==> src/rtl/axi_lite_accel_regs_if.sv <==
// rtl/axi_lite_accel_regs_if.sv - AXI4-Lite bus bundle for the accelerator register bank
interface axi_lite_accel_regs_if #(
  parameter int C_S_AXI_ADDR_WIDTH = 8,
  parameter int C_S_AXI_DATA_WIDTH = 32
);
  logic [C_S_AXI_ADDR_WIDTH-1:0]   awaddr;
  logic                            awvalid;
  logic                            awready;
  logic [C_S_AXI_DATA_WIDTH-1:0]   wdata;
  logic [C_S_AXI_DATA_WIDTH/8-1:0] wstrb;
  logic                            wvalid;
  logic                            wready;
  logic [1:0]                      bresp;
  logic                            bvalid;
  logic                            bready;
  logic [C_S_AXI_ADDR_WIDTH-1:0]   araddr;
  logic                            arvalid;
  logic                            arready;
  logic [C_S_AXI_DATA_WIDTH-1:0]   rdata;
  logic [1:0]                      rresp;
  logic                            rvalid;
  logic                            rready;

  modport slave (
    input  awaddr, awvalid, wdata, wstrb, wvalid, bready, araddr, arvalid, rready,
    output awready, wready, bresp, bvalid, arready, rdata, rresp, rvalid
  );

  modport master (
    output awaddr, awvalid, wdata, wstrb, wvalid, bready, araddr, arvalid, rready,
    input  awready, wready, bresp, bvalid, arready, rdata, rresp, rvalid
  );
endinterface

==> src/rtl/axi_lite_accel_regs.sv <==
// rtl/axi_lite_accel_regs.sv - AXI4-Lite register bank with start/done handshake for a compute accelerator
// Optional irq output and CTRL.IRQ_EN bit are enabled by defining AXI_ACCEL_IRQ_EN.
module axi_lite_accel_regs #(
  parameter int C_S_AXI_ADDR_WIDTH = 8,
  parameter int C_S_AXI_DATA_WIDTH = 32,
  parameter int OPERAND_WIDTH      = 8,
  parameter int NUM_OPERANDS       = 2,
  parameter int RESULT_WIDTH       = 9
) (
  input  logic                                  S_AXI_ACLK,
  input  logic                                  S_AXI_ARESETN,
  axi_lite_accel_regs_if.slave                  s_axi,
  output logic [NUM_OPERANDS*OPERAND_WIDTH-1:0] op_data,
  output logic                                  op_start,
  input  logic                                  res_valid,
  input  logic [RESULT_WIDTH-1:0]               res_data
`ifdef AXI_ACCEL_IRQ_EN
  ,
  output logic                                  irq
`endif
);
  localparam int         WORD_W      = C_S_AXI_ADDR_WIDTH - 2;
  localparam logic [1:0] RESP_OKAY   = 2'b00;
  localparam logic [1:0] RESP_SLVERR = 2'b10;
  localparam logic [0:0] ST_IDLE     = 1'b0;
  localparam logic [0:0] ST_BUSY     = 1'b1;

  logic [0:0]                    state;
  logic                          done;
  logic                          irq_en;
  logic [RESULT_WIDTH-1:0]       result;
  logic [OPERAND_WIDTH-1:0]      operand [NUM_OPERANDS];

  logic                          aw_held, w_held;
  logic [WORD_W-1:0]             aw_word;
  logic [C_S_AXI_DATA_WIDTH-1:0] w_data;
  logic [3:0]                    w_strb;
  logic                          awready_q, wready_q, bvalid_q, arready_q, rvalid_q;
  logic [1:0]                    bresp_q, rresp_q;
  logic [C_S_AXI_DATA_WIDTH-1:0] rdata_q;

  logic aw_hs, w_hs, ar_hs, commit;
  logic aw_held_n, w_held_n, bvalid_n, rvalid_n;
  logic wr_ctrl, wr_status, wr_result;
  logic [NUM_OPERANDS-1:0]       wr_op_sel;
  logic [1:0]                    wr_resp;
  logic [31:0]                   wmask;
  logic [WORD_W-1:0]             rd_word;
  logic [C_S_AXI_DATA_WIDTH-1:0] rd_data;
  logic [1:0]                    rd_resp;
  logic                          unused_bits;

  assign s_axi.awready = awready_q;
  assign s_axi.wready  = wready_q;
  assign s_axi.bvalid  = bvalid_q;
  assign s_axi.bresp   = bresp_q;
  assign s_axi.arready = arready_q;
  assign s_axi.rvalid  = rvalid_q;
  assign s_axi.rresp   = rresp_q;
  assign s_axi.rdata   = rdata_q;

  assign aw_hs  = s_axi.awvalid && awready_q;
  assign w_hs   = s_axi.wvalid && wready_q;
  assign ar_hs  = s_axi.arvalid && arready_q;
  assign commit = aw_held && w_held;

  assign aw_held_n = commit ? 1'b0 : (aw_held | aw_hs);
  assign w_held_n  = commit ? 1'b0 : (w_held | w_hs);
  assign bvalid_n  = commit | (bvalid_q & ~s_axi.bready);
  assign rvalid_n  = ar_hs | (rvalid_q & ~s_axi.rready);

  assign wmask = {{8{w_strb[3]}}, {8{w_strb[2]}}, {8{w_strb[1]}}, {8{w_strb[0]}}};

  assign wr_ctrl   = (aw_word == WORD_W'(0));
  assign wr_status = (aw_word == WORD_W'(1));
  assign wr_result = (aw_word == WORD_W'(2));

  always_comb begin
    wr_op_sel = '0;
    for (int i = 0; i < NUM_OPERANDS; i++) wr_op_sel[i] = (aw_word == WORD_W'(4 + i));
  end

  // Operands are frozen while the accelerator computes, so such writes are refused.
  assign wr_resp = (!(wr_ctrl | wr_status | wr_result | (|wr_op_sel)) ||
                    ((|wr_op_sel) && state == ST_BUSY)) ? RESP_SLVERR : RESP_OKAY;

  always_comb begin
    rd_word = s_axi.araddr[C_S_AXI_ADDR_WIDTH-1:2];
    rd_data = '0;
    rd_resp = RESP_OKAY;
    if (rd_word == WORD_W'(0)) begin
      rd_data[1] = irq_en;
    end else if (rd_word == WORD_W'(1)) begin
      rd_data[1] = done;
      rd_data[0] = (state == ST_BUSY);
    end else if (rd_word == WORD_W'(2)) begin
      rd_data = C_S_AXI_DATA_WIDTH'(result);
    end else begin
      rd_resp = RESP_SLVERR;
      for (int i = 0; i < NUM_OPERANDS; i++) begin
        if (rd_word == WORD_W'(4 + i)) begin
          rd_data = C_S_AXI_DATA_WIDTH'(operand[i]);
          rd_resp = RESP_OKAY;
        end
      end
    end
  end

  always_comb begin
    op_data = '0;
    for (int i = 0; i < NUM_OPERANDS; i++) op_data[i*OPERAND_WIDTH +: OPERAND_WIDTH] = operand[i];
  end

  assign unused_bits = ^{s_axi.awaddr[1:0], s_axi.araddr[1:0], wmask, w_data};

`ifndef AXI_ACCEL_IRQ_EN
  assign irq_en = 1'b0;
`endif

  always_ff @(posedge S_AXI_ACLK) begin
    if (!S_AXI_ARESETN) begin
      state     <= ST_IDLE;
      done      <= 1'b0;
      result    <= '0;
      op_start  <= 1'b0;
      aw_held   <= 1'b0;
      w_held    <= 1'b0;
      aw_word   <= '0;
      w_data    <= '0;
      w_strb    <= '0;
      awready_q <= 1'b0;
      wready_q  <= 1'b0;
      bvalid_q  <= 1'b0;
      bresp_q   <= RESP_OKAY;
      arready_q <= 1'b0;
      rvalid_q  <= 1'b0;
      rresp_q   <= RESP_OKAY;
      rdata_q   <= '0;
      for (int i = 0; i < NUM_OPERANDS; i++) operand[i] <= '0;
`ifdef AXI_ACCEL_IRQ_EN
      irq_en    <= 1'b0;
      irq       <= 1'b0;
`endif
    end else begin
      aw_held   <= aw_held_n;
      w_held    <= w_held_n;
      bvalid_q  <= bvalid_n;
      rvalid_q  <= rvalid_n;
      awready_q <= !aw_held_n && !bvalid_n;
      wready_q  <= !w_held_n && !bvalid_n;
      arready_q <= !arready_q && !rvalid_n;
      op_start  <= 1'b0;

      if (aw_hs) aw_word <= s_axi.awaddr[C_S_AXI_ADDR_WIDTH-1:2];
      if (w_hs) begin
        w_data <= s_axi.wdata;
        w_strb <= s_axi.wstrb;
      end
      if (commit) bresp_q <= wr_resp;
      if (ar_hs) begin
        rdata_q <= rd_data;
        rresp_q <= rd_resp;
      end

      for (int i = 0; i < NUM_OPERANDS; i++) begin
        if (commit && wr_op_sel[i] && state == ST_IDLE)
          operand[i] <= (operand[i] & ~wmask[OPERAND_WIDTH-1:0]) |
                        (w_data[OPERAND_WIDTH-1:0] & wmask[OPERAND_WIDTH-1:0]);
      end

      // W1C is applied first so a result strobe on the same edge sets DONE back.
      if (commit && wr_status && w_strb[0] && w_data[1]) done <= 1'b0;

      if (state == ST_BUSY && res_valid) begin
        result <= res_data;
        done   <= 1'b1;
        state  <= ST_IDLE;
      end else if (state == ST_IDLE && commit && wr_ctrl && w_strb[0] && w_data[0]) begin
        state    <= ST_BUSY;
        op_start <= 1'b1;
        done     <= 1'b0;
      end

`ifdef AXI_ACCEL_IRQ_EN
      if (commit && wr_ctrl && w_strb[0]) irq_en <= w_data[1];
      irq <= done && irq_en;
`endif
    end
  end
endmodule
==> src/flat_wrapper.sv <==
// flat-port wrapper written by rule: the top's interface ports become plain ports
module axi_lite_accel_regs_flat 
#(
  parameter int C_S_AXI_ADDR_WIDTH = 8,
  parameter int C_S_AXI_DATA_WIDTH = 32,
  parameter int OPERAND_WIDTH      = 8,
  parameter int NUM_OPERANDS       = 2,
  parameter int RESULT_WIDTH       = 9
)
  (S_AXI_ACLK, S_AXI_ARESETN, op_data, op_start, res_valid, res_data, s_axi_awaddr, s_axi_awvalid, s_axi_wdata, s_axi_wstrb, s_axi_wvalid, s_axi_bready, s_axi_araddr, s_axi_arvalid, s_axi_rready, s_axi_awready, s_axi_wready, s_axi_bresp, s_axi_bvalid, s_axi_arready, s_axi_rdata, s_axi_rresp, s_axi_rvalid);
  axi_lite_accel_regs_if #(.C_S_AXI_ADDR_WIDTH(C_S_AXI_ADDR_WIDTH), .C_S_AXI_DATA_WIDTH(C_S_AXI_DATA_WIDTH)) s_axi_i ();
  input  logic S_AXI_ACLK;
  input  logic S_AXI_ARESETN;
  output logic [NUM_OPERANDS*OPERAND_WIDTH-1:0] op_data;
  output logic op_start;
  input  logic res_valid;
  input  logic [RESULT_WIDTH-1:0] res_data;
  input wire logic [$bits(s_axi_i.awaddr)-1:0] s_axi_awaddr;
  input wire logic [$bits(s_axi_i.awvalid)-1:0] s_axi_awvalid;
  input wire logic [$bits(s_axi_i.wdata)-1:0] s_axi_wdata;
  input wire logic [$bits(s_axi_i.wstrb)-1:0] s_axi_wstrb;
  input wire logic [$bits(s_axi_i.wvalid)-1:0] s_axi_wvalid;
  input wire logic [$bits(s_axi_i.bready)-1:0] s_axi_bready;
  input wire logic [$bits(s_axi_i.araddr)-1:0] s_axi_araddr;
  input wire logic [$bits(s_axi_i.arvalid)-1:0] s_axi_arvalid;
  input wire logic [$bits(s_axi_i.rready)-1:0] s_axi_rready;
  output wire logic [$bits(s_axi_i.awready)-1:0] s_axi_awready;
  output wire logic [$bits(s_axi_i.wready)-1:0] s_axi_wready;
  output wire logic [$bits(s_axi_i.bresp)-1:0] s_axi_bresp;
  output wire logic [$bits(s_axi_i.bvalid)-1:0] s_axi_bvalid;
  output wire logic [$bits(s_axi_i.arready)-1:0] s_axi_arready;
  output wire logic [$bits(s_axi_i.rdata)-1:0] s_axi_rdata;
  output wire logic [$bits(s_axi_i.rresp)-1:0] s_axi_rresp;
  output wire logic [$bits(s_axi_i.rvalid)-1:0] s_axi_rvalid;
  assign s_axi_i.awaddr = s_axi_awaddr;
  assign s_axi_i.awvalid = s_axi_awvalid;
  assign s_axi_i.wdata = s_axi_wdata;
  assign s_axi_i.wstrb = s_axi_wstrb;
  assign s_axi_i.wvalid = s_axi_wvalid;
  assign s_axi_i.bready = s_axi_bready;
  assign s_axi_i.araddr = s_axi_araddr;
  assign s_axi_i.arvalid = s_axi_arvalid;
  assign s_axi_i.rready = s_axi_rready;
  assign s_axi_awready = s_axi_i.awready;
  assign s_axi_wready = s_axi_i.wready;
  assign s_axi_bresp = s_axi_i.bresp;
  assign s_axi_bvalid = s_axi_i.bvalid;
  assign s_axi_arready = s_axi_i.arready;
  assign s_axi_rdata = s_axi_i.rdata;
  assign s_axi_rresp = s_axi_i.rresp;
  assign s_axi_rvalid = s_axi_i.rvalid;
  axi_lite_accel_regs #(.C_S_AXI_ADDR_WIDTH(C_S_AXI_ADDR_WIDTH), .C_S_AXI_DATA_WIDTH(C_S_AXI_DATA_WIDTH), .OPERAND_WIDTH(OPERAND_WIDTH), .NUM_OPERANDS(NUM_OPERANDS), .RESULT_WIDTH(RESULT_WIDTH)) u_core (.S_AXI_ACLK(S_AXI_ACLK), .S_AXI_ARESETN(S_AXI_ARESETN), .s_axi(s_axi_i), .op_data(op_data), .op_start(op_start), .res_valid(res_valid), .res_data(res_data));
endmodule
==> config.mk <==
export PLATFORM = asap7
export DESIGN_NAME = axi_lite_accel_regs_flat
export DESIGN_NICKNAME = d
export VERILOG_FILES = /design/src/rtl/axi_lite_accel_regs_if.sv /design/src/rtl/axi_lite_accel_regs.sv /design/src/flat_wrapper.sv
export SDC_FILE = /design/constraint.sdc
export NUM_CORES = 1
export LEC_CHECK = 0
export ABC_AREA = 1
export BUFFER_PORTS_ARGS = -buffer_cell BUFx4_ASAP7_75t_R
export CORE_AREA = 1 1 11.4 11.6
export CORNER = BC
export CTS_BUF_LIST = BUFx2_ASAP7_75t_R BUFx4_ASAP7_75t_R BUFx8_ASAP7_75t_R
export DETAILED_ROUTE_END_ITERATION = 8
export DIE_AREA = 0 0 12.4 12.6
export GPL_ROUTABILITY_DRIVEN = 0
export PLACE_DENSITY = 0.72
export SETUP_SLACK_MARGIN = 2.0
export SLEW_MARGIN = 15
export SYNTH_ARGS = -nofsm -noshare
export SYNTH_HDL_FRONTEND = slang
export SYNTH_SLANG_ARGS = --single-unit
==> constraint.sdc <==
# times in ps, capacitances in fF
create_clock -name S_AXI_ACLK -period 230 [get_ports S_AXI_ACLK]
set_clock_uncertainty 20 [all_clocks]
set_input_delay 11.5 -clock S_AXI_ACLK [delete_from_list [all_inputs] [get_ports S_AXI_ACLK]]
set_output_delay 11.5 -clock S_AXI_ACLK [all_outputs]
set_load 0.5 [all_outputs]
==> results of run 1 <==
## layout make-up
cell class,instances,area share
multi-input cells,216,0.3680
flip-flops and latches,61,0.2734
well taps,76,0.03407
inverters,60,0.04236
tie cells,25,0.01681
clock buffers,16,0.02420
repair buffers,185,0.2411
## state kept, by name (all words and copies together), names as in the netlist
name and cells:
u_core.s_axi.awready 1, u_core.aw_word 6, u_core.s_axi.rdata 9, u_core.w_data 8
u_core.s_axi.wready 1, u_core.result 9, u_core.op_start 1, u_core.operand 16
u_core.w_held 1, u_core.s_axi.rresp 1, u_core.aw_held 1, u_core.done 1
u_core.w_strb 1, u_core.s_axi.bresp 1, u_core.state 1, u_core.s_axi.rvalid 1
u_core.s_axi.bvalid 1, u_core.s_axi.arready 1
## per-stage QoR
step	setup WS, ps	power [mW]
after floorplan	40.34	0.5491
after global placement	25.29	0.5796
after detailed placement	24.99	0.5808
after CTS	16.31	0.8927
after global routing	11.26	0.9172
final	15.74	0.8942
## synthesized netlist by cell type (all sizes together)
library cell,n
BUF,39
NOR2,24
TIELO,1
NAND3,18
NOR3,8
AND3,2
DFFHQN,61
AND2,5
NAND2,41
OA211,17
AOI21,22
AOI22,6
INV,60
AO21,29
OAI21,16
OA31,1
AND4,3
OA21,24
## worst max-delay path: stages (launching register included)
cell,delay [ps]
DFFHQNx1,55
INVx1,17
AND2x2,28
INVx1,35
NAND2x1,15
OA211x2,21
BUFx2,13
## power groups by stage
stage	registers, mW	clock network [mW]	logic [mW]
finish	0.433	0.288	0.174
global route	0.434	0.302	0.182
CTS	0.433	0.290	0.170
detailed placement	0.449	0	0.132
global placement	0.449	0	0.131
floorplan	0.446	0	0.104
## path summary, 6_finish.rpt
path / startpoint / end / slack, ps / depth (start not counted)
max: u_core.state / u_core.result[1] / 16 / 6
min: s_axi_araddr[7] / u_core.s_axi.rdata[0] / 1 / 6
max reg2reg: u_core.state / u_core.result[1] / 16 / 6
min reg2reg: u_core.w_held / u_core.s_axi.wready / 25 / 1
## metal layers
| layer | global-route usage | wire length (um) | share of wire |
|---|---|---|---|
| M2 | 0.1574 | 360 | 0.37 |
| M3 | 0.1620 | 487 | 0.49 |
| M4 | 0.03083 | 83 | 0.084 |
| M5 | 0.03620 | 53 | 0.054 |
| M6 | 0 | 0 | 0 |
| M7 | 0 | 0 | 0 |
## timing repair
item / in CTS / in global routing
setup buffers: 0 / 0
hold buffers: 106 / 6
setup endpoints to repair: 0 / 0
hold endpoints to repair: 37 / 6
## cells by family after synthesis
group | after synthesis | share of synthesized area
AO/OA/AOI/OAI | 115 | 0.2619
buffers and inverters | 99 | 0.1244
flip-flops | 61 | 0.3729
other | 1 | 0.0009169
AND/OR/NAND/NOR | 101 | 0.2399
==> results.yml, run 1 <==
power_and_ir_drop:
  power_leakage_nw: 40.60
  switchingPower_mw: 0.2329
  vdd_ir_drop_max_mv: 4.395
  switching_share: 0.2605
  powerDensity_mw_per_mm2: 13740
  p_comb_frac: 0.194
  seq_power_share: 0.484
  clock_power_share: 0.322
  p_int_mw: 0.6612
clock_network:
  clk_latency_ps: 44
  htree_num_levels: 3
  cts_resized: 0
  clkTransAtPathRegs_ps: 23
  cts_tree: "built"
  cts_made_buffers: 9
  cts-root-buf: "BUFx2"
  clk_path_buf_depth: 2
  cts_sinks: 61
floorplan:
  ios: 127
  die_area_um2: 156.2
  start_util: 0.4485
  die_h_um: 12.60
  die_x_um: 12.40
  rows: 38
  core_area_um2: 106.4
drt:
  antenna_left: 0
  drc: 0
  wl_per_cell_um: 1.541
  drtPass1Iterations: 2
  via_per_inst: 5.844
  via_count: 3734
  drt-initial-drc-count: 92
  totalWireLength_um: 985
layout:
  post-route-util: 0.6116
  final_area_um2: 65.06
  fill_cells: 581
  fin_nets: 627
  syn2layout_area_growth_pct: 36.37
  regArea_um2: 17.79
  final_cell_count_no_fill: 639
  layout_common_cells: "BUFx2, BUFx4, DFFHQNx1"
  mostFrequentLayoutCell: "BUFx2"
  antenna_cells: 0
  multiInputGateArea_um2: 23.94
  drive_gt1_frac: 0.4778
setup_path:
  cp.arrival_ps: 230
  required_ps: 246
  critPathMaxFanout: 11
  worstSetupPathType: "reg -> reg"
  end_kind: "register"
  worstSetupStartpointType: "register"
synthesis:
  synth_seq_cells: 61
  synth_cell_types: 28
  syn_area_um2: 47.71
  yosys_warnings: 1
  synth_area_per_cell_um2: 0.1265
  netlist_instances: 377
  seq_area_frac_synth: 0.3729
  synth_top_area_cell: "DFFHQNx1"
  synth_top_area_share: 0.3729
  synth_area_leaders: "DFFHQNx1, NAND2x1, NAND3x1, AOI21x1, AO21x1"
global_routing:
  grt_pass1_wl_um: 1609
  grt_pass1_vias: 3732
  overflow: 0
  grt_util_all_layers: 0.07902
  grt_max_degree: 32
place:
  hpwl_um: 677.3
  port_buffers: 70
  placed_area_um2: 55.32
  dp.cells: 511
sta:
  drv_slew: 0
  tightestPinTransition_ps: 89.80
  timing.fmax_mhz: 4667
  slew_headroom: 0.7194
  setup_viol: 0
  rsz0062_at_grt: "no"
  timing.hold.ws_ps: 1.471
  min_period_ps: 214.3
  hold_viol: 0
  min_period_over_period: 0.9315
  tns_ps: 0
status:
  outcome: "completed"
hold_path:
  holdCritPathClass: "in -> reg"
flow_run:
  maxCapViolations: 0
Power figures use the tool's default switching activity.
==> run 2, diff against run 1 <==
RECOVER_POWER = 50   (was unset)
==> run 2 against run 1 <==
Effect of this change:
- fmax unchanged
- power about the same
- flip-flop and latch count stayed put
- critical path depth stayed put
- sequential share of layout area about the same
- critical endpoint unchanged
- largest power group unchanged
==> results.yml, run 2 (synthesis results as in run 1) <==
clock_network:
  clk_path_buf_depth: 2
  cts_resized: 0
  cts_made_buffers: 9
  cts_tree: "built"
  cts_hold_buf: 106
  clkTransAtPathRegs_ps: 23
  cts_sinks: 61
  clk_latency_ps: 44
  postCtsSetupBuffers: 0
  cts-root-buf: "BUFx2"
  htree_num_levels: 3
sta:
  min_period_ps: 214.3
  tns_ps: 0
  rsz0062_at_grt: "no"
  setup_viol: 0
  tightestPinTransition_ps: 117.2
  min_period_over_period: 0.9315
  timing.fmax_mhz: 4667
  hold_viol: 0
  slew_headroom: 0.6336
  drv_slew: 0
layout:
  multiInputGateArea_um2: 23.94
  regArea_um2: 17.79
  syn2layout_area_growth_pct: 36.22
  top_register: "u_core.operand"
  drive_gt1_frac: 0.4689
  layout_common_cells: "BUFx2, BUFx4, DFFHQNx1"
  largest_reg_flops: 16
  fill_cells: 583
  mostFrequentLayoutCell: "BUFx2"
  antenna_cells: 0
  fin_nets: 627
  final_area_um2: 64.98
floorplan:
  core_area_um2: 106.4
  die_x_um: 12.40
  ios: 127
  die_h_um: 12.60
  die_area_um2: 156.2
  rows: 38
  start_util: 0.4485
global_routing:
  grt_pass1_wl_um: 1609
  grt_max_degree: 32
  grt_pass1_vias: 3732
  overflow: 0
  grt_util_all_layers: 0.07902
setup_path:
  required_ps: 246
  worstSetupPathType: "reg -> reg"
  max_stage_delay_ps: 55
  worstSetupStartpointType: "register"
  timing.critical_path.cells: "INVx1 > AND2x2 > INVx1 > NAND2x1 > OA211x2 > BUFx2"
  crit_slowest_cell: "DFFHQNx1"
  critPathMaxFanout: 11
  end_kind: "register"
  cp.arrival_ps: 230
  cp_common_cell: "INVx1"
drt:
  via_per_inst: 5.844
  via_count: 3734
  wl_per_cell_um: 1.541
  drt-initial-drc-count: 92
  drc: 0
  totalWireLength_um: 985
  drtPass1Iterations: 2
  antenna_left: 0
flow_run:
  maxCapViolations: 0
place:
  port_buffers: 70
  hpwl_um: 677.3
  placed_area_um2: 55.32
power_and_ir_drop:
  vdd_ir_drop_max_mv: 4.398
  p_comb_frac: 0.195
  clock_power_share: 0.322
  p_int_mw: 0.6619
  seq_power_share: 0.484
  switching_share: 0.2601
  switchingPower_mw: 0.2327
  powerDensity_mw_per_mm2: 13770
  power_leakage_nw: 40.48
hold_path:
  holdCritPathClass: "in -> reg"
status:
  outcome: "completed"
run 2: cell count changes in the layout (fill, tap and decap cells not counted):
cell / before / now
INVx1: 52 / 57
INVx2: 7 / 2
run 2: area by class of cell:
class                   instances  area share
clock buffers                  16     0.02423
tie cells                      25     0.01683
flip-flops and latches         61      0.2737
repair buffers                185      0.2414
well taps                      76     0.03410
inverters                      60     0.04128
multi-input cells             216      0.3684
run 2: critical path: cells and delay by family (launching register included):
family / cells / cell delay (ps)
DFF: 1 / 55
and+or+nand+nor: 2 / 43
buffers and inverters: 3 / 65
AOI/OAI and AO/OA: 1 / 21
run 2: layer usage:
metal	wire, um	GRT usage	part of all wire	vias to the layer above
M7	0	0	0	-
M6	0	0	0	0
M5	53	0.03620	0.054	0
M4	83	0.03083	0.084	66
M3	487	0.1620	0.49	179
M2	360	0.1574	0.37	1945
M1	-	-	-	1544
run 2: path summary, 6_finish.rpt:
check | depth (start not counted) | from | end | slack [ps]
max | 6 | u_core.state | u_core.result[1] | 16
min | 6 | s_axi_araddr[7] | u_core.s_axi.rdata[0] | 1
max reg2reg | 6 | u_core.state | u_core.result[1] | 16
min reg2reg | 1 | u_core.w_held | u_core.s_axi.wready | 25
run 2: power groups by stage:
stage                     sequential [mW]  clock (mW)  combinational [mW]
after floorplan                     0.446           0               0.104
after global placement              0.449           0               0.131
after detailed placement            0.449           0               0.132
after CTS                           0.433       0.290               0.170
after global routing                0.434       0.302               0.182
final                               0.433       0.288               0.174
run 2: metrics by stage:
step | power, mW | util | worst slack (ps) | std cells | hold WS, ps
3_5_place_dp | 0.5808 | 0.5200 | 24.99 | 511 | 14.05
3_3_place_gp | 0.5796 | 0.5200 | 25.29 | 511 | 14.05
6_report | 0.8947 | 0.6109 | 15.74 | 639 | 1.471
5_1_grt | 0.9178 | 0.6109 | 11.26 | 639 | 0.8308
4_1_cts | 0.8927 | 0.6075 | 16.31 | 633 | -0.08966
2_1_floorplan | 0.5491 | - | 40.34 | 401 | -2.929
==> run 3, diff against run 2 <==
PLACE_DENSITY = 0.68   (was 0.72)
==> run 3 against run 2 <==
Effect of this change:
- critical path depth did not move
- highest routed layer unchanged
- critical path type unchanged
- combinational power barely moved
- setup slack improved by 0.99 ps
- clock power rose by 2%
- core utilization barely moved
- largest power group unchanged
- flip-flop and latch count did not move
- fmax rose by 0.46%
- cell area barely moved
- first-iteration DRC count fell by 17%
- hold slack improved by 0.48 ps
==> results.yml, run 3 (synthesis results as in run 1) <==
sta:
  slew_headroom: 0.6314
  tns_ps: 0
  tightestPinTransition_ps: 117.9
  drv_slew: 0
  hold_viol: 0
  min_period_ps: 213.3
  worst_slack_ps: 16.74
  setup_viol: 0
  timing.hold.ws_ps: 1.949
  rsz0062_at_grt: "no"
  min_period_over_period: 0.9272
  timing.fmax_mhz: 4689
place:
  hpwl_um: 684.8
  place_ws_ps: 27.09
  placed_area_um2: 55.37
  port_buffers: 70
status:
  outcome: "completed"
clock_network:
  cts-root-buf: "BUFx2"
  clk_path_buf_depth: 2
  clk_latency_ps: 45
  cts_made_buffers: 9
  cts_tree: "built"
  cts_resized: 0
  cts_sinks: 61
  postCtsSetupBuffers: 0
  htree_num_levels: 3
  clkTransAtPathRegs_ps: 22
drt:
  drt-initial-drc-count: 76
  drc: 0
  drtPass1Iterations: 3
  highest_layer: "M5"
  routed-wl-m3_um: 475
  via_per_inst: 5.768
  totalWireLength_um: 976
  wl_m4_um: 75
  via_count: 3686
  wl_per_cell_um: 1.527
  antenna_left: 0
  wl_m2_um: 370
layout:
  drive_gt1_frac: 0.4671
  antenna_cells: 0
  post-route-util: 0.6105
  layout_common_cells: "BUFx2, BUFx4, DFFHQNx1"
  mostFrequentLayoutCell: "BUFx2"
  fin_nets: 628
  final_area_um2: 64.94
  largest_reg_flops: 16
  syn2layout_area_growth_pct: 36.12
  top_register: "u_core.operand"
setup_path:
  cp.arrival_ps: 230
  worstSetupPathType: "reg -> reg"
  end_kind: "register"
  critPathMaxFanout: 11
  worstSetupStartpointType: "register"
  required_ps: 247
power_and_ir_drop:
  powerDensity_mw_per_mm2: 13850
  vdd_ir_drop_max_mv: 4.374
  power_leakage_nw: 40.50
floorplan:
  die_h_um: 12.60
  core_area_um2: 106.4
  die_area_um2: 156.2
  die_x_um: 12.40
  ios: 127
  rows: 38
  start_util: 0.4485
flow_run:
  maxCapViolations: 0
global_routing:
  grt_pass1_vias: 3665
  grt_max_degree: 32
  overflow: 0
  grt_pass1_wl_um: 1589
  grt_util_all_layers: 0.07795
hold_path:
  holdCritPathClass: "in -> reg"
## run 3: changes by cell type in the layout (fill, tap and decap cells not counted)
cell	delta
NOR2x2	-1
NOR2x1	+1
BUFx2	-3
BUFx6f	-2
BUFx3	+4
BUFx8	+1
## run 3: metrics by stage
stage          cells  total power [mW]
2_1_floorplan    401            0.5491
3_3_place_gp     513            0.5798
3_5_place_dp     513            0.5807
4_1_cts          634            0.8987
5_1_grt          639            0.9229
6_report         639            0.8995
## run 3: metal layers
layer | up-vias | GRT usage
M1 | 1545 | -
M2 | 1907 | 0.1619
M3 | 172 | 0.1549
M4 | 62 | 0.02798
M5 | 0 | 0.03750
M6 | 0 | 0
M7 | - | 0
## run 3: report_power, final
group          internal (mW)  switching [mW]  total, mW
Clock                  0.154           0.139      0.294
Sequential             0.419          0.0126      0.431
Combinational         0.0971          0.0774      0.174
## run 3: repair_timing
item | in CTS | in global routing
setup endpoints to repair | 0 | 0
endpoints found under the hold margin | 45 | 5
hold buffers | 106 | 5
## run 3: worst max-delay path, cell delays in order (launching register included)
cell	delay [ps]
DFFHQNx1	55
INVx1	17
AND2x2	27
INVx1	35
NAND2x1	15
OA211x2	21
BUFx2	13
## run 3: path summary, 6_finish.rpt
kind | start | end | slack (ps) | cells after the start
worst max register to register | u_core.state | u_core.result[1] | 17 | 6
worst min register to register | u_core.result[5] | u_core.s_axi.rdata[5] | 25 | 3
worst min-delay path | s_axi_araddr[7] | u_core.s_axi.rdata[0] | 2 | 6
worst max-delay path | u_core.state | u_core.result[1] | 17 | 6
## run 3: area by class of cell
type                            count  area [um^2]
Clock buffer                       15        1.604
Fill cell                         603        41.44
Inverter                           60        2.683
Multi-Input combinational cell    216        23.88
Sequential cell                    61        17.79
Tap cell                           76        2.216
Tie cell                           25        1.094
Timing Repair Buffer              186        15.67
